[config.mk]
export PLATFORM = ihp-sg13g2
export DESIGN_NAME = soc_mem2_port_arbiter_flat
export DESIGN_NICKNAME = d
export VERILOG_FILES = /design/src/rtl/soc_mem2_port_arbiter_pkg.sv /design/src/rtl/soc_mem2_port_arbiter_if.sv /design/src/rtl/soc_mem2_port_arbiter_rr_pick.sv /design/src/rtl/soc_mem2_port_arbiter.sv /design/src/flat_wrapper.sv
export SDC_FILE = /design/constraint.sdc
export NUM_CORES = 1
export LEC_CHECK = 0
export BUFFER_PORTS_ARGS = -buffer_cell sg13g2_buf_4
export CORE_MARGIN = 17
export CORE_UTILIZATION = 39
export DETAILED_ROUTE_END_ITERATION = 12
export GPL_ROUTABILITY_DRIVEN = 1
export PLACE_DENSITY = 0.92
export SYNTH_ARGS = -nofsm -noshare
export SYNTH_HDL_FRONTEND = slang
export SYNTH_HIERARCHICAL = 1
export SYNTH_SLANG_ARGS = --single-unit
[constraint.sdc]
create_clock -name clk -period 5.5 [get_ports clk]
set_input_delay 0 -clock clk [delete_from_list [all_inputs] [get_ports clk]]
set_output_delay 0 -clock clk [all_outputs]
set_load 0.05 [all_outputs]
[src/rtl/soc_mem2_port_arbiter_pkg.sv]
// Shared types and constants for the 16-bit buffer port arbiter.
package soc_mem2_pkg;

  localparam int ADDR_W = 11;
  localparam int DATA_W = 16;
  localparam int BE_W   = DATA_W / 8;

  // IDLE: nobody holds the port; OWN0/OWN1: requester 0/1 holds it through lock.
  typedef enum logic [1:0] {
    IDLE = 2'd0,
    OWN0 = 2'd1,
    OWN1 = 2'd2
  } arb_state_t;

  typedef struct packed {
    logic              we;
    logic [ADDR_W-1:0] addr;
    logic [DATA_W-1:0] wdata;
    logic [BE_W-1:0]   be;
  } req_cmd_t;

endpackage

[src/rtl/soc_mem2_port_arbiter_if.sv]
// One requester's handshake toward the buffer port arbiter.
interface soc_mem2_req_if;
  import soc_mem2_pkg::*;

  logic              req;
  logic              we;
  logic              lock;
  logic [ADDR_W-1:0] addr;
  logic [DATA_W-1:0] wdata;
  logic [BE_W-1:0]   be;
  logic              gnt;
  logic              rvalid;
  logic [DATA_W-1:0] rdata;

  modport master (output req, we, lock, addr, wdata, be,
                  input  gnt, rvalid, rdata);

  modport slave  (input  req, we, lock, addr, wdata, be,
                  output gnt, rvalid, rdata);

endinterface

[src/rtl/soc_mem2_port_arbiter_rr_pick.sv]
// Two-way round-robin picker with owner preference and burst-limit yield.
module soc_mem2_rr_pick (
  input  logic [1:0] req,
  input  logic       last_owner,
  input  logic       owner_valid,
  input  logic       owner,
  input  logic       burst_exhausted,
  output logic [1:0] grant
);

  // An owner keeps the port until its burst runs out while the other side waits.
  always_comb begin
    grant = 2'b00;
    if (owner_valid) begin
      if (req[owner] && !burst_exhausted) begin
        grant[owner] = 1'b1;
      end else if (req[~owner]) begin
        grant[~owner] = 1'b1;
      end else if (req[owner]) begin
        grant[owner] = 1'b1;
      end
    end else begin
      if (req == 2'b11) begin
        grant[~last_owner] = 1'b1;
      end else begin
        grant = req;
      end
    end
  end

endmodule

[src/rtl/soc_mem2_port_arbiter.sv]
// Arbiter sharing the 16-bit buffer port between the sample writer (0)
// and the readout/DMA engine (1); one memory transaction per clock.
module soc_mem2_port_arbiter
  import soc_mem2_pkg::*;
#(
  parameter int MAX_BURST = 8
) (
  input  logic              clk,
  input  logic              reset,
  soc_mem2_req_if.slave     rq0,
  soc_mem2_req_if.slave     rq1,
  output logic [ADDR_W-1:0] mem_address,
  output logic [BE_W-1:0]   mem_byteenable,
  output logic              mem_chipselect,
  output logic              mem_write,
  output logic [DATA_W-1:0] mem_writedata,
  output logic              mem_clken,
  input  logic [DATA_W-1:0] mem_readdata,
  output logic              busy
);

  localparam logic [7:0] MAX_B = 8'(MAX_BURST);

  arb_state_t state;
  logic       last_owner;
  logic [7:0] burst_cnt;
  logic       rvalid0_q;
  logic       rvalid1_q;

  req_cmd_t   cmd0;
  req_cmd_t   cmd1;
  req_cmd_t   cmd_g;
  logic [1:0] pick;
  logic [1:0] grant;
  logic       gnt_any;
  logic       gidx;
  logic       lock_g;
  logic       owner_valid;
  logic       owner;
  logic       owner_lock;
  logic       burst_exhausted;

  assign cmd0 = {rq0.we, rq0.addr, rq0.wdata, rq0.be};
  assign cmd1 = {rq1.we, rq1.addr, rq1.wdata, rq1.be};

  assign owner_valid     = (state != IDLE);
  assign owner           = (state == OWN1);
  assign owner_lock      = owner ? rq1.lock : rq0.lock;
  assign burst_exhausted = (burst_cnt >= MAX_B);

  soc_mem2_rr_pick u_pick (
    .req             ({rq1.req, rq0.req}),
    .last_owner      (last_owner),
    .owner_valid     (owner_valid),
    .owner           (owner),
    .burst_exhausted (burst_exhausted),
    .grant           (pick)
  );

  // Reset silences the port even if requests are already asserted.
  assign grant   = reset ? 2'b00 : pick;
  assign gnt_any = |grant;
  assign gidx    = grant[1];
  assign cmd_g   = gidx ? cmd1 : cmd0;
  assign lock_g  = gidx ? rq1.lock : rq0.lock;

  assign rq0.gnt = grant[0];
  assign rq1.gnt = grant[1];

  // Memory controls are active only in a grant cycle, so q holds its last word otherwise.
  assign mem_chipselect = gnt_any;
  assign mem_clken      = gnt_any;
  assign mem_write      = gnt_any & cmd_g.we;
  assign mem_address    = gnt_any ? cmd_g.addr  : '0;
  assign mem_writedata  = gnt_any ? cmd_g.wdata : '0;
  assign mem_byteenable = gnt_any ? cmd_g.be    : '0;

  assign rq0.rvalid = rvalid0_q;
  assign rq1.rvalid = rvalid1_q;
  assign rq0.rdata  = mem_readdata;
  assign rq1.rdata  = mem_readdata;
  assign busy       = owner_valid;

  // Ownership FSM, burst counter and one-cycle read-valid pipeline.
  always_ff @(posedge clk) begin
    if (reset) begin
      state      <= IDLE;
      last_owner <= 1'b1;
      burst_cnt  <= 8'd0;
      rvalid0_q  <= 1'b0;
      rvalid1_q  <= 1'b0;
    end else begin
      rvalid0_q <= grant[0] & ~rq0.we;
      rvalid1_q <= grant[1] & ~rq1.we;
      if (gnt_any) begin
        last_owner <= gidx;
        if (lock_g) begin
          state <= gidx ? OWN1 : OWN0;
          if (owner_valid && (owner == gidx)) begin
            if (burst_cnt < MAX_B) begin
              burst_cnt <= burst_cnt + 8'd1;
            end
          end else begin
            burst_cnt <= 8'd1;
          end
        end else begin
          state     <= IDLE;
          burst_cnt <= 8'd0;
        end
      end else if (owner_valid && !owner_lock) begin
        state     <= IDLE;
        burst_cnt <= 8'd0;
      end
    end
  end

endmodule

[src/flat_wrapper.sv]
// flat-port wrapper written by rule: the top's interface ports become plain ports
module soc_mem2_port_arbiter_flat import soc_mem2_pkg::*;
#(
  parameter int MAX_BURST = 8
)
  (clk, reset, mem_address, mem_byteenable, mem_chipselect, mem_write, mem_writedata, mem_clken, mem_readdata, busy, rq0_req, rq0_we, rq0_lock, rq0_addr, rq0_wdata, rq0_be, rq0_gnt, rq0_rvalid, rq0_rdata, rq1_req, rq1_we, rq1_lock, rq1_addr, rq1_wdata, rq1_be, rq1_gnt, rq1_rvalid, rq1_rdata);
  soc_mem2_req_if rq0_i ();
  soc_mem2_req_if rq1_i ();
  input  logic clk;
  input  logic reset;
  output logic [ADDR_W-1:0] mem_address;
  output logic [BE_W-1:0] mem_byteenable;
  output logic mem_chipselect;
  output logic mem_write;
  output logic [DATA_W-1:0] mem_writedata;
  output logic mem_clken;
  input  logic [DATA_W-1:0] mem_readdata;
  output logic busy;
  input wire logic [$bits(rq0_i.req)-1:0] rq0_req;
  input wire logic [$bits(rq0_i.we)-1:0] rq0_we;
  input wire logic [$bits(rq0_i.lock)-1:0] rq0_lock;
  input wire logic [$bits(rq0_i.addr)-1:0] rq0_addr;
  input wire logic [$bits(rq0_i.wdata)-1:0] rq0_wdata;
  input wire logic [$bits(rq0_i.be)-1:0] rq0_be;
  output wire logic [$bits(rq0_i.gnt)-1:0] rq0_gnt;
  output wire logic [$bits(rq0_i.rvalid)-1:0] rq0_rvalid;
  output wire logic [$bits(rq0_i.rdata)-1:0] rq0_rdata;
  input wire logic [$bits(rq1_i.req)-1:0] rq1_req;
  input wire logic [$bits(rq1_i.we)-1:0] rq1_we;
  input wire logic [$bits(rq1_i.lock)-1:0] rq1_lock;
  input wire logic [$bits(rq1_i.addr)-1:0] rq1_addr;
  input wire logic [$bits(rq1_i.wdata)-1:0] rq1_wdata;
  input wire logic [$bits(rq1_i.be)-1:0] rq1_be;
  output wire logic [$bits(rq1_i.gnt)-1:0] rq1_gnt;
  output wire logic [$bits(rq1_i.rvalid)-1:0] rq1_rvalid;
  output wire logic [$bits(rq1_i.rdata)-1:0] rq1_rdata;
  assign rq0_i.req = rq0_req;
  assign rq0_i.we = rq0_we;
  assign rq0_i.lock = rq0_lock;
  assign rq0_i.addr = rq0_addr;
  assign rq0_i.wdata = rq0_wdata;
  assign rq0_i.be = rq0_be;
  assign rq0_gnt = rq0_i.gnt;
  assign rq0_rvalid = rq0_i.rvalid;
  assign rq0_rdata = rq0_i.rdata;
  assign rq1_i.req = rq1_req;
  assign rq1_i.we = rq1_we;
  assign rq1_i.lock = rq1_lock;
  assign rq1_i.addr = rq1_addr;
  assign rq1_i.wdata = rq1_wdata;
  assign rq1_i.be = rq1_be;
  assign rq1_gnt = rq1_i.gnt;
  assign rq1_rvalid = rq1_i.rvalid;
  assign rq1_rdata = rq1_i.rdata;
  soc_mem2_port_arbiter #(.MAX_BURST(MAX_BURST)) u_core (.clk(clk), .reset(reset), .rq0(rq0_i), .rq1(rq1_i), .mem_address(mem_address), .mem_byteenable(mem_byteenable), .mem_chipselect(mem_chipselect), .mem_write(mem_write), .mem_writedata(mem_writedata), .mem_clken(mem_clken), .mem_readdata(mem_readdata), .busy(busy));
endmodule
After elaboration in Yosys (flattened, before gate mapping)
Index checks and enable logic that the tools add are counted.
{ "op_classes": {"n_addsub": 1, "order_cmp": 8, "n_eq_ne": 4, "muxes": 31, "bitwise": 7, "reduce_logical": 12} }
{ "op_table": {"columns": ["op", "n"], "rows": [
  ["8-bit 2-to-1 mux", 5],
  ["30-bit 2-to-1 mux", 1],
  ["2-bit 2-to-1 mux", 11],
  ["16-bit 2-to-1 mux", 1],
  ["11-bit 2-to-1 mux", 1],
  ["1-bit 2-to-1 mux", 9],
  ["8-bit by 1-bit adder with 8-bit output (second input constant)", 1],
  ["8-bit by 4-bit greater-or-equal comparator with 1-bit output (second input constant)", 1],
  ["8-bit by 4-bit < comparator with 1-bit output (second input constant)", 1],
  ["1-bit logical AND", 6],
  ["1-bit by 2-bit < comparator with 1-bit output (second input constant)", 3],
  ["2-bit == test (second input constant)", 2],
  ["4-bit != test (second input constant)", 1],
  ["1-bit inverter", 4],
  ["2-bit nonzero test", 2],
  ["1-bit AND", 3],
  ["1-bit demux with 1-bit select", 3],
  ["1-bit greater-or-equal comparator (second input constant)", 3],
  ["1-bit zero test", 2],
  ["2-bit AND reduction", 1],
  ["2-bit OR reduction", 1],
  ["1-bit == test", 1]
]} }
{ "totals": {"regBits": 13, "elab_cells": 68} }

Depth between registers and ports, before layout
Gate-level depths: netlist of the first run.
{ "logic_depth": {"ltp_word": 15, "mapped_depth": 12} }

Cells and area by module
The synthesis of the first run kept the hierarchy.
{ "modules_own_cells": {"columns": ["mod", "instances", "cells_per_inst", "area_per_inst_um2", "seq_area_each_um2"], "rows": [
  ["soc_mem2_port_arbiter", 1, 173, 1983.7, 636.9],
  ["soc_mem2_rr_pick", 1, 11, 110.7, 0.0]
]} }

Worst setup path before layout of the first run
Ideal clock, no wire load.
{ "synth_timing": {"path_kind": "register -> register", "startpoint": "reg u_core.burst_cnt[5]", "endpoint": "reg u_core.burst_cnt[1]", "arrival_time_ns": 1.679, "slack_ns": 3.694, "stages_incl_launch_ff": 13, "n_path_buf": 2, "period_less_slack_ns": 1.806, "cell_sequence": "dfrbpq_1 -> or2_1 -> nor4_1 -> inv_1 -> xnor2_1 -> a221oi_1 -> nor2b_1 -> buf_4 -> mux2_1 -> a22oi_1 -> buf_4 -> or4_1 -> o21ai_1"} }
{ "synth_via": {"elab_chain_cells": 11} }
{ "synth_rtl": {"columns": ["element", "line", "text"], "rows": [
  ["start, declared", "soc_mem2_port_arbiter.sv:26", "logic [7:0] burst_cnt;"],
  ["start signal, assigned", "soc_mem2_port_arbiter.sv:101", "burst_cnt <= burst_cnt + 8'd1;"],
  ["8-bit by 4-bit greater-or-equal comparator with 1-bit output *", "soc_mem2_port_arbiter.sv:49", "assign burst_exhausted = (burst_cnt >= MAX_B);"],
  ["named net u_core.burst_exhausted", "soc_mem2_port_arbiter.sv:41", "logic burst_exhausted;"],
  ["1-bit zero test *", "soc_mem2_port_arbiter_rr_pick.sv:15", "if (req[owner] && !burst_exhausted) begin"],
  ["1-bit logical AND *", "soc_mem2_port_arbiter_rr_pick.sv:15", null],
  ["2-bit 2-to-1 mux *", "soc_mem2_port_arbiter_rr_pick.sv:15", null],
  ["2-bit 2-to-1 mux *", "soc_mem2_port_arbiter_rr_pick.sv:14", "if (owner_valid) begin"],
  ["named net u_core.pick[1]", "soc_mem2_port_arbiter.sv:33", "logic [1:0] pick;"],
  ["2-bit 2-to-1 mux *", "soc_mem2_port_arbiter.sv:61", "assign grant = reset ? 2'b00 : pick;"],
  ["1-bit == test", "soc_mem2_port_arbiter.sv:99", "if (owner_valid && (owner == gidx)) begin"],
  ["1-bit logical AND", "soc_mem2_port_arbiter.sv:99", null],
  ["8-bit 2-to-1 mux", "soc_mem2_port_arbiter.sv:99", null],
  ["8-bit 2-to-1 mux", "soc_mem2_port_arbiter.sv:97", "if (lock_g) begin"],
  ["8-bit 2-to-1 mux", "soc_mem2_port_arbiter.sv:95", "if (gnt_any) begin"]
]} }
Mark *: on every way through the listed nets, which the timed path passes. The rest lies on a longest branch.
A chain may end at the register's enable or synchronous reset.

Worst setup path after layout of the first run
{ "layout_timing": {"startpoint": "reg u_core.burst_cnt[5]", "endpoint": "out mem_writedata[8]"} }
{ "layout_via": {"elab_chain_cells": 8} }
{ "layout_rtl": {"columns": ["element", "line", "text"], "rows": [
  ["8-bit by 4-bit greater-or-equal comparator with 1-bit output *", "soc_mem2_port_arbiter.sv:49", null],
  ["named net u_core.burst_exhausted", "soc_mem2_port_arbiter.sv:41", null],
  ["1-bit zero test *", "soc_mem2_port_arbiter_rr_pick.sv:15", null],
  ["1-bit logical AND *", "soc_mem2_port_arbiter_rr_pick.sv:15", null],
  ["2-bit 2-to-1 mux *", "soc_mem2_port_arbiter_rr_pick.sv:15", null],
  ["2-bit 2-to-1 mux *", "soc_mem2_port_arbiter_rr_pick.sv:14", null],
  ["named net u_core.pick[1]", "soc_mem2_port_arbiter.sv:33", null],
  ["2-bit 2-to-1 mux *", "soc_mem2_port_arbiter.sv:61", null],
  ["30-bit 2-to-1 mux or 2-bit OR reduction (tied branches)", "soc_mem2_port_arbiter.sv:64, soc_mem2_port_arbiter.sv:62", null],
  ["16-bit 2-to-1 mux *", "soc_mem2_port_arbiter.sv:75", "assign mem_writedata = gnt_any ? cmd_g.wdata : '0;"],
  ["end, declared", "flat_wrapper.sv:15", "output logic [DATA_W-1:0] mem_writedata;"]
]} }
Marks and branches as above.

==> results_dict.tcl, run 1 <==
set metrics [dict create \
    cts_htree_levels 1 \
    first_iter_violations 93 \
    maxSlewHeadroom_pct 84.2 \
    cts-root-buf "buf_4" \
    fin_ws_ps 3070 \
    die_h_um 107 \
    required_ps 5500 \
    drv_slew 0 \
    hp-class "input pin to output pin" \
    first_global_vias 1544 \
    synth_top_cell_by_area "dfrbpq_1" \
    numCtsBuffers 3 \
    setup-violations-final 0 \
    status "completed" \
    period_share_pct 44.3 \
    die_w_um 107 \
    synth_comb_area_leader "buffers and inverters" \
    hold_viol 0 \
    synth-compound-area-share_pct 22.6 \
    critPathKind "register to output pin" \
    numClockSinks 13 \
    antenna_cells 0 \
    crit_buf_inv 6 \
    yosys-top-cells-count "inv_1 (40), buf_1 (39), a22oi_1 (32)" \
    synth_seq_area_share_pct 30.4 \
    synth_seq_cells 13 \
    post_cts.repair.setup_buffers 0 \
    clock_skew_ps 3.27 \
    fmax_mhz 411 \
    p_int_uw 202 \
    ant_nets 0 \
    rsz0062_at_grt "false" \
    start_kind "register" \
    drtPass1Iterations 4 \
    nets 357 \
    cts.clk_slew.worst_paths_ps 40 \
    placementRows 18 \
    combinationalPowerShare_pct 39.3 \
    grt_max_degree 9 \
    ir_drop_uv 764 \
    grt_pass1_wl_um 11100 \
    post_cts_resized 0 \
    synth_top_area_share_pct 30.4 \
    portBuffers 102 \
    final_util_pct 71.1 \
    min_period_ps 2430 \
    stdcell_count 274 \
    p_seq_share_pct 46.3 \
    drcViolationCount 0 \
    leakage_nw 123 \
    postSynthAreaPerCell_um2 11.4 \
    cp_common_cell "buf_1" \
    grt_use_total_pct 9.02 \
    pre_cts_ws_ps 3270 \
    core_um2 4960 \
    grt_overflow 0 \
    area_delta_synth_final_pct 68.5 \
    synthMuxAreaShare_pct 0.866 \
    cp_data_arrival_time_ps 2430 \
    cp_top_family "buffers and inverters" \
    dieArea_um2 11500 \
    synthXorXnorAreaFrac_pct 1.39 \
    path_cells "or2_1, nor4_1, inv_1, xnor2_1, a221oi_1, nor2b_1, buf_1, buf_1, buf_1, a22oi_1, inv_1, buf_4" \
    globalplace.congestion 0.614 \
    insertion_delay_ps 180 \
    setup_tns_ps 0 \
    clkPwrFrac_pct 14.4 \
    cellPowerDensity_nw_per_um2 80.2 \
    cp-end-kind "output pin" \
    cts_tree "done" \
    yosysMostFrequentCell "inv_1" \
    drv_cap 0 \
    slowest_stage "nor2b_1" \
    drv_fanout 0 \
    p_sw_share_pct 28.6 \
    drt-total-wl_um 7190 \
    ctsLongestPathBuffers 2 \
    cpPeakStageDelay_ps 330 \
    ys_types 26 \
    switchingPower_uw 81.1 \
    yosys.area_share.simple_pct 19.1 \
    dp_cells 266 \
    vias 1421 \
    synthFlopType "dfrbpq_1" \
    finish.instance_area_um2 3530 \
    antenna_found_initial 0 \
    drive_above_1_share_pct 39.1 \
    synth_cells 184 \
    syn-cell-area_um2 2100 \
    cts_hold_buffers 4 \
    ys_warn_count 5 \
    tightest_slew_ps 397 \
    cp_max_fo 8 \
    dpl-instance-area_um2 3420 \
    io_pins 151 \
    viasPerCell 5.19 \
    initial_utilization_pct 42.2 \
    n_tap_cell 0 \
    wl_per_cell_um 26.2 \
    yosys-top-cells-area "dfrbpq_1 (30%), a22oi_1 (17%), buf_1 (14%)" \
    hpwl_um 6210 \
]
==> routing by layer <==
layer	track usage, %	vias up	share of wire [%]	wire, µm
Metal2	22.7	623	50	3590
Metal1	-	750	-	-
Metal4	0.724	0	3.4	241
Metal3	13.8	48	47	3350
Metal5	0	-	0	0
==> cells by family after synthesis <==
family	Yosys count
compound gates	44
xor+xnor	2
buf+inv	81
flops	13
mux	1
other cells	1
simple gates	42
==> worst paths after layout <==
check | from | end | slack, ps | depth (start not counted)
setup reg to reg | u_core/burst_cnt[5] | u_core/burst_cnt[3] | 3240 | 11
hold reg to reg | u_core/burst_cnt[6] | u_core/burst_cnt[6] | 280 | 1
hold / removal | mem_readdata[7] | rq1_rdata[7] | 0.05 | 0
setup / recovery | u_core/burst_cnt[5] | mem_writedata[8] | 3070 | 12
==> power groups by stage <==
stage          sequential (mW)  clock, mW  combinational, mW
3_3_place_gp             0.133          0              0.106
3_5_place_dp             0.133          0              0.109
5_1_grt                  0.131     0.0450              0.118
6_report                 0.131     0.0408              0.111
4_1_cts                  0.131     0.0413              0.111
2_1_floorplan            0.133          0             0.0792
==> cells in the final DEF (no fill, tap or decap), drive strengths merged <==
| cell type | synthesis | layout |
|---|---|---|
| and3 | 1 | 1 |
| mux2 | 1 | 1 |
| nand3b | 2 | 2 |
| or2 | 5 | 5 |
| dfrbpq | 13 | 13 |
| nand2b | 3 | 3 |
| a221oi | 3 | 3 |
| nor2 | 6 | 6 |
| tiehi | 1 | 13 |
| nor3 | 2 | 2 |
| nand3 | 1 | 1 |
| a21oi | 5 | 5 |
| xnor2 | 1 | 1 |
| or4 | 2 | 2 |
| o21ai | 4 | 4 |
| a22oi | 32 | 32 |
| nand2 | 4 | 4 |
| xor2 | 1 | 1 |
| nor4 | 2 | 2 |
| buf | 41 | 114 |
| nor2b | 11 | 11 |
| inv | 40 | 41 |
| dlygate4sd3 | 0 | 4 |
| and2 | 3 | 3 |
==> through the flow <==
step	power [mW]	hold WS (ps)
floorplan	0.212	52.7
global placement	0.239	0.269
detailed placement	0.241	0.269
CTS	0.283	0.269
global route	0.294	0.480
finish	0.283	0.0547
==> registers in the layout, summed over array words and instances (netlist names) <==
name and count:
u_core/rq1.rvalid 1, u_core/state 2, u_core/burst_cnt 8, u_core/last_owner 1
u_core/rq0.rvalid 1
==> worst reg2reg max path: stages (launching register included) <==
cell and delay [ps]:
dfrbpq_1 180, or2_1 110, nor4_1 170, inv_1 150, xnor2_1 120, a221oi_1 310, nor2b_1 330, mux2_1 260
a22oi_1 190, buf_1 180, nor4_2 70, or2_1 100
==> final cells by class <==
cell class,instances,area [µm²]
Timing Repair Buffer,115,1610
Clock buffer,3,43.5
Sequential cell,13,637
Clock inverter,1,5.44
Fill cell,253,1430
Inverter,40,218
Multi-Input combinational cell,89,922
Tie cell,13,94.3
No activity file was read; power rests on OpenSTA's default activity.
==> run 2: changes to the inputs <==
Settings changed: CORE_UTILIZATION 39 to 37, PLACE_DENSITY 0.92 to 0.88.
Clock period 5.5 ns to 2.32 ns, I/O delays scaled along.
==> run 2 against run 1 <==
  * Core utilization shrank 4.7 points
  * Wire length shrank 7.4%
  * First-iteration DRC count shrank 13%
  * Setup slack lost 2800 ps
  * Sequential cell count is the same
  * Via count shrank 1.1%
  * Worst hold slack is essentially flat
  * Power grew 140%
  * Final cell count grew 1.5%
  * Sequential power grew 140%
  * Die area grew 3.7%
  * Highest routed layer is now Metal5
==> results_dict.tcl, run 2 (synthesized netlist as in run 1, its figures left out) <==
set metrics [dict create \
    status "completed" \
    fmax_mhz 480 \
    hpwl_um 5910 \
    insertion_delay_ps 180 \
    regArea_um2 637 \
    critPathKind "register to output pin" \
    clkPwrFrac_pct 14.5 \
    antenna_cells 0 \
    fin_ws_ps 237 \
    period_share_pct 89.8 \
    post_cts.repair.setup_buffers 0 \
    crit_buf_inv 6 \
    leakage_nw 144 \
    viasPerCell 5.05 \
    first_iter_violations 81 \
    hold_viol 0 \
    clock_skew_ps 8.02 \
    largest_register_ffs 8 \
    reg2reg_from "u_core/burst_cnt[5]" \
    r2r_cells 11 \
    whs_ps 0.0547 \
    required_ps 2320 \
    die_w_um 109 \
    initial_utilization_pct 39.0 \
    antenna_found_initial 0 \
    cp_common_cell "buf_1" \
    cts_htree_levels 1 \
    cp_data_arrival_time_ps 2080 \
    area_delta_synth_final_pct 70.4 \
    final_cell_mix "buf_4 (105), inv_1 (41), a22oi_1 (32)" \
    wl_per_cell_um 23.9 \
    n_tap_cell 0 \
    grt_use_total_pct 7.60 \
    slowest_stage "nor2b_1" \
    cellPowerDensity_nw_per_um2 187 \
    min_from "mem_readdata[7]" \
    switchingPower_uw 190 \
    setup-violations-final 0 \
    multi_input_area_um2 933 \
    portBuffers 102 \
    hp-class "input pin to output pin" \
    tightest_slew_ps 397 \
    drive_above_1_share_pct 38.8 \
    rr_endpoint "u_core/burst_cnt[2]" \
    drv_slew 0 \
    drv_cap 0 \
    min_period_ps 2080 \
    stdcell_count 278 \
    nets 361 \
    cpPeakStageDelay_ps 190 \
    grt_max_degree 9 \
    reg_top3 "u_core/burst_cnt (8), u_core/state (2)" \
    layout_commonest_cell "buf_4" \
    die_h_um 109 \
    core_um2 5380 \
    io_pins 151 \
    largest-register "u_core/burst_cnt" \
    p_sw_share_pct 28.3 \
    dpl-instance-area_um2 3450 \
    p_int_uw 480 \
    numClockSinks 13 \
    grt_pass1_wl_um 10200 \
    maxSlewHeadroom_pct 84.2 \
    placementRows 19 \
    holdPathEnd "rq0_rdata[7]" \
    r2r_slack_ps 250 \
    cp_top_family "buffers and inverters" \
    ant_nets 0 \
    p_seq_share_pct 46.4 \
    vias 1405 \
    cts.clk_slew.worst_paths_ps 40 \
    setup_tns_ps 0 \
    cp_max_fo 8 \
    cts-root-buf "buf_4" \
    finish.instance_area_um2 3570 \
    drt-total-wl_um 6650 \
    path_cells "or2_1, nor4_2, inv_1, xnor2_1, a221oi_1, nor2b_1, buf_1, buf_1, nor2_1, buf_1, a22oi_1, inv_1, buf_4" \
    grt_overflow 0 \
    drtPass1Iterations 4 \
    first_global_vias 1517 \
    ir_drop_uv 974 \
    numCtsBuffers 3 \
    ctsLongestPathBuffers 2 \
    drcViolationCount 0 \
    drv_fanout 0 \
    rsz0062_at_grt "false" \
    start_kind "register" \
    dp_cells 270 \
    pre_cts_ws_ps 216 \
    dieArea_um2 11900 \
    holdPathStages 0 \
    cp-end-kind "output pin" \
    combinationalPowerShare_pct 39.2 \
    n_fill_cell 288 \
    cts_tree "done" \
    globalplace.congestion 0.625 \
]
-- run 2: cell types whose count changed in the layout (fill, tap and decap cells not counted), sizes merged --
cell / previous run / this run
buf: 114 / 118
-- run 2: area by class of cell --
class	instances	share of cell area (%)
sequential	13	17.8
clock inverter	1	0.152
multi-input combinational	89	26.1
timing repair buffer	119	45.9
clock buffer	3	1.22
inverter	40	6.10
tie	13	2.64
-- run 2: through the flow --
step / utilization [%] / power (mW)
global placement: 64.1 / 0.569
global route: 66.4 / 0.696
detailed placement: 64.1 / 0.573
finish: 66.4 / 0.669
CTS: 66.2 / 0.673
floorplan: - / 0.504
-- run 2: timing repair --
action / CTS / global route
hold buffers: 4 / 0
gates resized for setup: 0 / 1
endpoints found under the hold margin: 4 / 0
endpoints found under the setup margin: 0 / 22
-- run 2: layer usage --
layer	GRT usage, %	wire [µm]
Metal5	0	4
Metal4	0.442	290
Metal3	12.6	3210
Metal2	18.2	3150
-- run 2: how the worst max path moves through the flow --
stage                              from  slack [ps]  depth (start not counted)             endpoint
CTS                 u_core/burst_cnt[5]         110                         13       mem_address[4]
finish              u_core/burst_cnt[5]         240                         13       mem_address[4]
global placement    u_core/burst_cnt[5]         350                         11  u_core/burst_cnt[3]
floorplan           u_core/burst_cnt[5]         510                         12  u_core/burst_cnt[1]
global route        u_core/burst_cnt[5]          20                         13       mem_address[5]
detailed placement  u_core/burst_cnt[5]         220                         11  u_core/burst_cnt[2]
-- run 2: worst register-to-register path, delay by kind of cell (launching register included) --
family	cells	stage delay, ps
flip-flops	1	180
AO/OA/AOI/OAI	4	800
buffers and inverters	2	250
XOR/XNOR	1	100
AND/OR/NAND/NOR	4	610
-- run 2: power groups by stage --
stage          Sequential (mW)  Combinational, mW  Clock [mW]
6_report                 0.311              0.262      0.0968
4_1_cts                  0.310              0.263      0.0998
2_1_floorplan            0.316              0.188           0
5_1_grt                  0.310              0.279       0.106
3_3_place_gp             0.314              0.254           0
3_5_place_dp             0.315              0.258           0
==> run 3: changes to the inputs <==
Settings changed: CTS_BUF_LIST set to sg13g2_buf_16, HOLD_SLACK_MARGIN set to 0.02.
==> run 3 against run 2 <==
  * Final area increased by 9.3%
  * Die area unchanged
  * Clock power increased to 2.6 times the previous value
==> results_dict.tcl, run 3 (synthesized netlist as in run 1, its figures left out) <==
set metrics [dict create \
    cp_max_fo 7 \
    maxSlewHeadroom_pct 82.2 \
    critPathKind "register to output pin" \
    rr_endpoint "u_core/burst_cnt[2]" \
    cp_data_arrival_time_ps 2090 \
    grt_max_degree 9 \
    start_kind "register" \
    first_global_vias 1698 \
    insertion_delay_ps 120 \
    cts-root-buf "buf_16" \
    numClockSinks 13 \
    tightest_slew_ps 446 \
    antenna_found_initial 0 \
    slowest_stage "a221oi_1" \
    drv_cap 0 \
    vias 1612 \
    largest-register "u_core/burst_cnt" \
    whs_ps 35.4 \
    die_w_um 109 \
    placementRows 19 \
    status "completed" \
    path_cells "or2_1, nor4_2, inv_1, xnor2_1, a221oi_1, nor2b_1, buf_1, buf_1, buf_1, buf_1, a22oi_1, inv_1, buf_4" \
    numCtsBuffers 3 \
    die_h_um 109 \
    grt_pass1_wl_um 12800 \
    drv_slew 0 \
    required_ps 2320 \
    n_tap_cell 0 \
    cp.depth 13 \
    drtPass1Iterations 4 \
    leakage_nw 136 \
    cellPowerDensity_nw_per_um2 231 \
    hold_viol 0 \
    nets 376 \
    first_iter_violations 115 \
    final_cell_mix "buf_4 (102), inv_1 (41), a22oi_1 (32), dlygate4sd3_1 (18), buf_1 (14)" \
    io_pins 151 \
    setup_tns_ps 0 \
    area_delta_synth_final_pct 86.2 \
    portBuffers 102 \
    drive_above_1_share_pct 37.2 \
    ir_drop_uv 945 \
    initial_utilization_pct 39.0 \
    viasPerCell 5.50 \
    cp_top_family "buffers and inverters" \
    fmax_mhz 478 \
    hp-class "input pin to register" \
    wl_per_cell_um 29.2 \
    reg2reg_from "u_core/burst_cnt[5]" \
    rsz0062_at_grt "false" \
    grt_use_total_pct 9.77 \
    clock_skew_ps 1.99 \
    reg_top3 "u_core/burst_cnt (8), u_core/state (2)" \
    min_period_ps 2090 \
    ctsLongestPathBuffers 2 \
    layout_commonest_cell "buf_4" \
    antenna_cells 0 \
    core_um2 5380 \
    cts.clk_slew.worst_paths_ps 20 \
    cts_htree_levels 1 \
    ant_nets 0 \
    drt-total-wl_um 8550 \
    largest_register_ffs 8 \
    grt_overflow 0 \
    globalplace.congestion 0.625 \
    crit_buf_inv 7 \
    period_share_pct 90.3 \
    holdPathEnd "u_core/state[1]" \
    drv_fanout 0 \
    cp_common_cell "buf_1" \
    setup-violations-final 0 \
    hpwl_um 5910 \
    cts_tree "done" \
    cp-end-kind "output pin" \
    r2r_slack_ps 230 \
    dieArea_um2 11900 \
    r2r_cells 11 \
    cpPeakStageDelay_ps 190 \
    holdPathStages 2 \
    drcViolationCount 0 \
    min_from "reset" \
    power_uw 901 \
]
run 3: what timing repair did:
action / 4_1_cts / 5_1_grt
resized for setup: 0 / 2
hold buffers: 18 / 0
setup endpoints to repair: 0 / 18
setup buffers: 0 / 1
hold endpoints to repair: 34 / 0
run 3: layout make-up:
class | count | area [µm²]
repair buffers | 134 | 1880
fillers | 242 | 1480
multi-input cells | 89 | 936
flip-flops and latches | 13 | 637
inverters | 40 | 218
clock buffers | 3 | 136
tie cells | 13 | 94.3
clock inverters | 1 | 5.44
run 3: stage by stage:
step | instances | area (µm²) | util (%) | worst slack, ps
floorplan | 196 | 2180 | - | 514
global placement | 270 | 3450 | 64.1 | 348
detailed placement | 270 | 3450 | 64.1 | 216
CTS | 292 | 3880 | 72.2 | 174
global route | 293 | 3900 | 72.6 | 53.3
finish | 293 | 3900 | 72.6 | 226
run 3: layer usage:
layer / track usage, % / up-vias / wire, µm
Metal1: - / 790 / -
Metal2: 23.8 / 746 / 4110
Metal3: 15.4 / 72 / 3930
Metal4: 0.844 / 4 / 451
Metal5: 0.241 / - / 54
run 3: how the worst max path moves through the flow:
stage	startpoint	end
6_report	u_core/burst_cnt[5]	mem_writedata[14]
5_1_grt	u_core/burst_cnt[5]	mem_writedata[14]
2_1_floorplan	u_core/burst_cnt[5]	u_core/burst_cnt[1]
4_1_cts	u_core/burst_cnt[5]	u_core/burst_cnt[2]
3_5_place_dp	u_core/burst_cnt[5]	u_core/burst_cnt[2]
3_3_place_gp	u_core/burst_cnt[5]	u_core/burst_cnt[3]
run 3: power breakdown:
group | switching (mW) | internal (mW) | total, mW
sequential | 0.00324 | 0.310 | 0.313
combinational | 0.198 | 0.136 | 0.334
clock | 0.0645 | 0.190 | 0.254
